### src/rtl/hub75_capture.sv
// HUB75 bus capture: samples the panel bus, rebuilds each shifted line and drains it as a {row, col} pixel stream.
// Optional OE on-time measurement is enabled by defining HUB75_CAPTURE_OE_MEASURE_EN.
module hub75_capture #(
   parameter int COLS     = 64,
   parameter int COL_BITS = 6,
   parameter int ROW_BITS = 5,
   parameter int CNT_BITS = 16
) (
   input  logic                clk,
   input  logic                rst,
   input  logic [5:0]          h75_rgb,
   input  logic [ROW_BITS-1:0] h75_addr,
   input  logic                h75_oe,
   input  logic                h75_clk,
   input  logic                h75_lat,
   output logic                px_valid,
   input  logic                px_ready,
   output logic [ROW_BITS-1:0] px_row,
   output logic [COL_BITS-1:0] px_col,
   output logic [5:0]          px_data,
   output logic                line_done,
   output logic [COL_BITS:0]   shift_count,
   output logic                overrun,
   output logic                short_line,
   output logic [CNT_BITS-1:0] oe_cycles
);

   localparam int CW = COL_BITS + 1;
   localparam logic [CW-1:0]       CNT_SAT  = CW'(COLS + 1);
   localparam logic [CW-1:0]       CNT_FULL = CW'(COLS);
   localparam logic [COL_BITS-1:0] LAST_COL = COL_BITS'(COLS - 1);

   typedef enum logic [1:0] {
      ST_IDLE  = 2'd0,
      ST_DRAIN = 2'd1,
      ST_DONE  = 2'd2
   } state_t;

   logic [5:0]          rgb_s1_r, rgb_s2_r;
   logic [ROW_BITS-1:0] addr_s1_r, addr_s2_r;
   logic                oe_s1_r, oe_s2_r;
   logic [2:0]          bclk_r, blat_r;
   logic                clk_rise_s, lat_rise_s, latch_accept_s;

   logic [5:0]    sr_r      [COLS];
   logic [5:0]    sr_next_s [COLS];
   logic [5:0]    hold_r    [COLS];
   logic [CW-1:0] bit_cnt_r, bit_cnt_next_s;
   state_t        state_r;

   assign clk_rise_s     = bclk_r[1] & ~bclk_r[2];
   assign lat_rise_s     = blat_r[1] & ~blat_r[2];
   assign latch_accept_s = lat_rise_s & (state_r != ST_DRAIN);

   // Next shift-register contents and bit count; a latch in the same cycle sees these values.
   always_comb begin
      for (int i = 0; i < COLS; i++) begin
         sr_next_s[i] = sr_r[i];
      end
      bit_cnt_next_s = bit_cnt_r;
      if (clk_rise_s) begin
         sr_next_s[0] = rgb_s2_r;
         for (int i = 1; i < COLS; i++) begin
            sr_next_s[i] = sr_r[i-1];
         end
         if (bit_cnt_r != CNT_SAT) begin
            bit_cnt_next_s = bit_cnt_r + CW'(1);
         end else begin
            bit_cnt_next_s = bit_cnt_r;
         end
      end else begin
         bit_cnt_next_s = bit_cnt_r;
      end
   end

   // Bus synchronisers, line shift register and bit counter.
   always_ff @(posedge clk) begin
      if (rst) begin
         rgb_s1_r  <= 6'd0;
         rgb_s2_r  <= 6'd0;
         addr_s1_r <= '0;
         addr_s2_r <= '0;
         oe_s1_r   <= 1'b1;
         oe_s2_r   <= 1'b1;
         bclk_r    <= 3'd0;
         blat_r    <= 3'd0;
         bit_cnt_r <= '0;
         for (int i = 0; i < COLS; i++) begin
            sr_r[i] <= 6'd0;
         end
      end else begin
         rgb_s1_r  <= h75_rgb;
         rgb_s2_r  <= rgb_s1_r;
         addr_s1_r <= h75_addr;
         addr_s2_r <= addr_s1_r;
         oe_s1_r   <= h75_oe;
         oe_s2_r   <= oe_s1_r;
         bclk_r    <= {bclk_r[1:0], h75_clk};
         blat_r    <= {blat_r[1:0], h75_lat};
         sr_r      <= sr_next_s;
         // Every latch restarts the count, whether or not the drain accepts it.
         bit_cnt_r <= lat_rise_s ? '0 : bit_cnt_next_s;
      end
   end

   // Drain FSM: latch capture, pixel stream, status flags.
   always_ff @(posedge clk) begin
      if (rst) begin
         state_r     <= ST_IDLE;
         px_valid    <= 1'b0;
         px_row      <= '0;
         px_col      <= '0;
         px_data     <= 6'd0;
         line_done   <= 1'b0;
         shift_count <= '0;
         overrun     <= 1'b0;
         short_line  <= 1'b0;
         for (int i = 0; i < COLS; i++) begin
            hold_r[i] <= 6'd0;
         end
      end else begin
         line_done <= 1'b0;
         case (state_r)
            ST_IDLE, ST_DONE: begin
               if (latch_accept_s) begin
                  hold_r      <= sr_next_s;
                  px_row      <= addr_s2_r;
                  shift_count <= bit_cnt_next_s;
                  if (bit_cnt_next_s != CNT_FULL) begin
                     short_line <= 1'b1;
                  end else begin
                     short_line <= short_line;
                  end
                  px_col   <= '0;
                  px_data  <= sr_next_s[0];
                  px_valid <= 1'b1;
                  state_r  <= ST_DRAIN;
               end else begin
                  px_valid <= 1'b0;
                  state_r  <= ST_IDLE;
               end
            end
            ST_DRAIN: begin
               if (lat_rise_s) begin
                  overrun <= 1'b1;
               end else begin
                  overrun <= overrun;
               end
               if (px_ready) begin
                  if (px_col == LAST_COL) begin
                     px_valid  <= 1'b0;
                     line_done <= 1'b1;
                     state_r   <= ST_DONE;
                  end else begin
                     px_col  <= px_col + COL_BITS'(1);
                     px_data <= hold_r[px_col + COL_BITS'(1)];
                  end
               end else begin
                  px_col  <= px_col;
                  px_data <= px_data;
               end
            end
            default: begin
               px_valid <= 1'b0;
               state_r  <= ST_IDLE;
            end
         endcase
      end
   end

`ifdef HUB75_CAPTURE_OE_MEASURE_EN
   logic [CNT_BITS-1:0] oe_cnt_r;

   // OE-low cycle counter, snapshotted and cleared by every accepted latch.
   always_ff @(posedge clk) begin
      if (rst) begin
         oe_cnt_r  <= '0;
         oe_cycles <= '0;
      end else if (latch_accept_s) begin
         oe_cycles <= oe_cnt_r;
         oe_cnt_r  <= '0;
      end else if (!oe_s2_r && (oe_cnt_r != {CNT_BITS{1'b1}})) begin
         oe_cnt_r  <= oe_cnt_r + CNT_BITS'(1);
      end else begin
         oe_cnt_r  <= oe_cnt_r;
      end
   end
`else
   assign oe_cycles = '0;
`endif

endmodule

### config.mk
export PLATFORM = asap7
export DESIGN_NAME = hub75_capture
export DESIGN_NICKNAME = d
export VERILOG_FILES = /design/src/rtl/hub75_capture.sv
export SDC_FILE = /design/constraint.sdc
export NUM_CORES = 1
export LEC_CHECK = 0
export ABC_AREA = 1
export BUFFER_PORTS_ARGS = -buffer_cell BUFx4_ASAP7_75t_R
export CORE_ASPECT_RATIO = 0.75
export CORE_MARGIN = 1.5
export CORE_UTILIZATION = 40
export CORNER = TC
export DETAILED_ROUTE_END_ITERATION = 10
export GPL_TIMING_DRIVEN = 0
export PLACE_DENSITY = 0.69
export SYNTH_ARGS = -nofsm -noshare
export SYNTH_HDL_FRONTEND = slang
export SYNTH_SLANG_ARGS = --single-unit
### constraint.sdc
# times in ps, capacitances in fF
create_clock -name clk -period 298 [get_ports clk]
set_input_delay 59.6 -clock clk [delete_from_list [all_inputs] [get_ports clk]]
set_output_delay 59.6 -clock clk [all_outputs]
set_load 5 [all_outputs]
==> results.json, run 1 <==
{
  "slew_viol_final": 0,
  "io-pin-count": 61,
  "rows": 116,
  "synth_cells": 3962,
  "clk_pin_slew_ps": 18,
  "start_util": 0.404,
  "grt_max_degree": 28,
  "rsz0062_at_grt": "true",
  "vias": 36548,
  "finClkSkew_ps": 12.8,
  "final_cell_mix": "DFFHQNx1 (832), AO21x1 (789), NOR2x1 (549)",
  "grt_usage": 0.102,
  "required_ps": 381,
  "grt_overflow_total": 0,
  "htreeDepth": 2,
  "cp-start-kind": "register",
  "finish.utilization": 0.441,
  "vdd_drop_max_uv": 4640,
  "ys_top_cells_by_area": "DFFHQNx1 (45%), AO21x1 (13%), AOI21x1 (11%)",
  "drt-initial-drc-count": 746,
  "wl_um": 13800,
  "setup.worst_path.class": "register to register",
  "min_period_ps": 356,
  "root_buffer": "BUFx8",
  "die_h_um": 34.6,
  "cts_buffer_depth": 3,
  "areaGrowthSynthToFinish_pct": 9.17,
  "syn_area_um2": 533,
  "gp_congestion": 0.607,
  "die_area_um2": 1560,
  "ant_nets": 0,
  "synth_top_area_frac": 0.455,
  "first_pass_iters": 4,
  "clock-sinks": 832,
  "grt_pass1_wl_um": 19500,
  "fmax_mhz": 2810,
  "final.setup.tns_ps": -369,
  "tightest_slew_ps": 97.6,
  "violations": "setup timing",
  "whs_ps": 11.1,
  "grt_pass1_vias": 30960,
  "cellPowerDensity_nw_per_um2": 12400,
  "wl_per_cell_um": 3.07,
  "clk_latency_ps": 105,
  "hold_viol_final": 0,
  "cts_tree": "done",
  "fillers": 6281,
  "setup_viol": 8,
  "synth_top_cell_by_area": "DFFHQNx1",
  "fin_ws_ps": -58.1,
  "yosysSeqAreaShare": 0.455,
  "min_path_type": "input pin to register",
  "slew-limit-headroom": 0.695,
  "route.detailed.drc": 0,
  "final_common_cell": "DFFHQNx1",
  "endpoint_kind": "register",
  "drv_cap": 0,
  "io_buffers": 42,
  "synth.avg_cell_area_um2": 0.135,
  "p_leak_nw": 548,
  "synth_cell_types": 31,
  "die_w_um": 45.2,
  "path_max_fanout": 8,
  "finalNetCount": 4176,
  "fin_crit_sh": 1.20,
  "worstPathArrival_ps": 439,
  "status": "complete, but fails checks",
  "post_drt_via_cell_ratio": 8.15,
  "coreArea_um2": 1320,
  "drive_gt1_frac": 0.260,
  "hpwl_um": 9890,
  "cts_buffers": 42,
  "diodes": 0,
  "yosys_warnings": 1,
  "ys_ff_latch": 832
}
==> layer usage <==
layer,GRT usage,up-vias,wire [um]
M1,-,13521,-
M2,0.279,20401,5990
M3,0.176,2419,5790
M4,0.0332,197,1790
M5,0.0104,10,181
M6,0,0,3
M7,0,-,0
==> critical path: stages (launching register included) <==
cell and delay, ps:
DFFHQNx1 58, BUFx6f 27, BUFx6f 19, NOR3x2 14, BUFx6f 25, NOR2x2 28, BUFx6f 34, NAND2x2 17
OAI21x1 13, OAI21x1 19, NOR2x1 20, OAI21x1 21, OAI21x1 18, AOI21x1 13
==> cell families after synthesis <==
family | after synthesis | share of synthesized area
AO/OA/AOI/OAI | 1546 | 0.298
AND/OR/NAND/NOR | 1128 | 0.187
flip-flops | 832 | 0.455
buffers and inverters | 446 | 0.0572
XOR/XNOR | 9 | 0.00271
other | 1 | 0.0000820
==> path summary, 6_finish.rpt <==
check                 start         end  slack [ps]  depth (start not counted)
setup / recovery  px_col[1]  px_data[1]         -58                         13
hold / removal     px_ready  state_r[0]          11                          4
setup reg to reg  px_col[1]  px_data[1]         -58                         13
hold reg to reg   blat_r[0]   blat_r[1]          43                          1
==> sequential cells by signal, indices dropped and copies added (netlist names) <==
name / cells
line_done: 1
addr_s1_r: 5
rgb_s1_r: 6
state_r: 2
short_line: 1
px_row: 5
shift_count: 7
rgb_s2_r: 6
addr_s2_r: 5
px_col: 6
px_data: 6
bclk_r: 3
overrun: 1
sr_r: 384
hold_r: 384
bit_cnt_r: 7
blat_r: 3
==> final cells by class <==
type,instances,area (um^2),area share
Tap cell,291,8.49,0.0146
Timing Repair Buffer,139,14.0,0.0240
Clock buffer,67,17.4,0.0298
Clock inverter,9,1.14,0.00195
Buffer,350,31.9,0.0548
Tie cell,16,0.700,0.00120
Multi-Input combinational cell,2683,261,0.449
Inverter,95,4.55,0.00781
Sequential cell,832,243,0.417
==> report_power, final <==
part / internal, mW / leakage [nW] / switching, mW
sequential: 3.53 / 185 / 0.110
clock: 1.23 / 28.0 / 1.17
combinational: 0.477 / 335 / 0.721
==> what timing repair did <==
action                                  CTS  global route
pin swaps                                17            24
endpoints found under the hold margin    16             0
setup buffers                            48            16
resized for setup                       208            49
hold buffers                             28             0
gates cloned                              2             3
endpoints found under the setup margin  775           442
==> cell usage after synthesis (all sizes together) <==
library cell	number
OA21	55
AND2	413
NOR2	554
XOR2	8
OR2	17
AND3	24
XNOR2	1
NAND2	92
OAI22	46
INV	95
AOI21	484
TIELO	1
OR3	14
NOR3	11
OAI21	138
AO21	790
BUF	351
AOI211	7
AOI22	19
AO22	7
AND4	3
DFFHQN	832
==> stage by stage <==
step	cell area (um^2)	worst slack, ps	std cells	power (mW)
2_1_floorplan	535	-19.1	3977	4.64
3_3_place_gp	548	-115	4310	4.85
3_5_place_dp	548	-116	4310	4.85
4_1_cts	579	-45.1	4463	7.23
5_1_grt	582	-57.8	4482	7.38
6_report	582	-58.1	4482	7.24
(Power assumes the default switching activity.)
==> run 2, diff against run 1 <==
==> constraint.sdc (replaced) <==
# times in ps, capacitances in fF
create_clock -name clk -period 290 [get_ports clk]
set_input_delay 58 -clock clk [delete_from_list [all_inputs] [get_ports clk]]
set_output_delay 58 -clock clk [all_outputs]
set_load 5 [all_outputs]
==> run 2 against run 1 <==
Effect of this change:
- the run still ends with setup timing unresolved
- setup slack worse by 9.6 ps
- global-route usage about the same
- clock-buffer cell count unchanged
- largest power group unchanged
- highest routed layer unchanged
==> results.json, run 2 (synthesized netlist as in run 1, its figures left out) <==
{
  "rsz0062_at_grt": "true",
  "htreeDepth": 2,
  "drt-initial-drc-count": 798,
  "status": "complete, but fails checks",
  "fin_crit_sh": 1.23,
  "clk_latency_ps": 103,
  "gp_congestion": 0.609,
  "die_w_um": 45.2,
  "min_period_ps": 358,
  "io_buffers": 42,
  "place_area_um2": 548,
  "cts_tree": "done",
  "first_pass_iters": 5,
  "route.detailed.drc": 0,
  "clk_pin_slew_ps": 22,
  "grt_use_m2": 0.272,
  "stdcell_area_um2": 582,
  "violations": "setup timing",
  "final_common_cell": "DFFHQNx1",
  "finClkSkew_ps": 12.1,
  "cp_top_family": "buffers and inverters",
  "endpoint_kind": "register",
  "critPathMaxStageDelay_ps": 55,
  "wl_um": 13800,
  "grt_overflow_total": 0,
  "cts_buffers": 41,
  "drive_gt1_frac": 0.259,
  "use_m3": 0.181,
  "finalNetCount": 4168,
  "crit_start": "px_col[1]",
  "min_path_type": "input pin to register",
  "worstHoldStart": "h75_addr[1]",
  "whs_ps": 11.1,
  "crit_chain": "BUFx6f, BUFx6f, NOR3x2, BUFx6f, NOR2x2, BUFx6f, NAND2x2, NOR2x1, OAI21x1, OAI21x1, OAI21x1, OAI21x1, AOI21x1",
  "ant_nets": 0,
  "die_h_um": 34.6,
  "r2r-start": "px_col[1]",
  "grt_max_degree": 28,
  "final_cell_mix": "DFFHQNx1 (832), AO21x1 (789), NOR2x1 (549)",
  "critPathSlowestCell": "DFFHQNx1",
  "fin_ws_ps": -67.7,
  "rows": 116,
  "hold_viol_final": 0,
  "drv_cap": 0,
  "required_ps": 377,
  "grt_busiest_layer": "M2",
  "setup_viol": 14,
  "cp-start-kind": "register",
  "wl_per_cell_um": 3.07,
  "grt_pass1_wl_um": 19500,
  "diodes": 0,
  "clock-sinks": 832,
  "root_buffer": "BUFx8",
  "worstPathArrival_ps": 444,
  "cts_buffer_depth": 3,
  "fmax_mhz": 2800,
  "grt_usage": 0.102,
  "slew-limit-headroom": 0.657,
  "cellPowerDensity_nw_per_um2": 12800,
  "vdd_drop_max_uv": 5420,
  "setup.worst_path.class": "register to register",
  "final.setup.tns_ps": -487,
  "grt_pass1_vias": 31180,
  "vias": 36414,
  "tightest_slew_ps": 110,
  "hpwl_um": 9860,
  "p_leak_nw": 548,
  "crit_buf_inv": 4,
  "coreArea_um2": 1320,
  "post_drt_via_cell_ratio": 8.14,
  "m4_usage": 0.0357,
  "reg.largest.list": "hold_r: 384 flops, sr_r: 384 flops",
  "slew_viol_final": 0,
  "path_max_fanout": 8,
  "io-pin-count": 61,
  "areaGrowthSynthToFinish_pct": 9.07,
  "place_ws_ps": -131,
  "start_util": 0.404,
  "die_area_um2": 1560,
  "r2r_slack_ps": -68
}
## run 2: path summary, 6_finish.rpt
kind	end	depth (start not counted)
min	addr_s1_r[1]	4
max reg2reg	px_data[2]	13
max	px_data[2]	13
min reg2reg	addr_s2_r[2]	1
## run 2: cell type report
type,instances,area (um^2)
buffer,350,31.9
tie,16,0.700
fill,6291,738
multi-input combinational,2683,261
timing repair buffer,132,13.3
sequential,832,243
clock buffer,67,17.7
tap,291,8.49
clock inverter,9,1.06
inverter,95,4.67
## run 2: power by group
group	internal, mW	switching [mW]	total (mW)
registers	3.63	0.111	3.74
logic	0.479	0.742	1.22
clock network	1.29	1.20	2.49
## run 2: stage by stage
stage                     instances  total power [mW]  utilization
after detailed placement       4310              4.99        0.415
after floorplan                3977              4.77            -
after CTS                      4455              7.43        0.438
after global routing           4475              7.59        0.441
final                          4475              7.45        0.441
after global placement         4310              4.98        0.415
## run 2: what timing repair did
item | CTS | global route
hold endpoints to repair | 17 | 0
setup buffers | 41 | 14
cloned | 1 | 6
setup endpoints to repair | 777 | 633
pin swaps | 21 | 27
hold buffers | 28 | 0
resized for setup | 187 | 84
## run 2: worst register-to-register path, stage delays in order, from the launching register on
cell and delay, ps:
DFFHQNx1 55, BUFx6f 28, BUFx6f 21, NOR3x2 14, BUFx6f 24, NOR2x2 36
BUFx6f 35, NAND2x2 19, NOR2x1 11, OAI21x1 18, OAI21x1 20, OAI21x1 31
OAI21x1 18, AOI21x1 14
## run 2: per-layer routing
metal | share of wire | routed length (um) | up-vias
M7 | 0 | 0 | -
M6 | 0.00036 | 5 | 0
M5 | 0.014 | 199 | 2
M4 | 0.13 | 1760 | 194
M3 | 0.43 | 5870 | 2293
M2 | 0.43 | 5910 | 20417
M1 | - | - | 13508
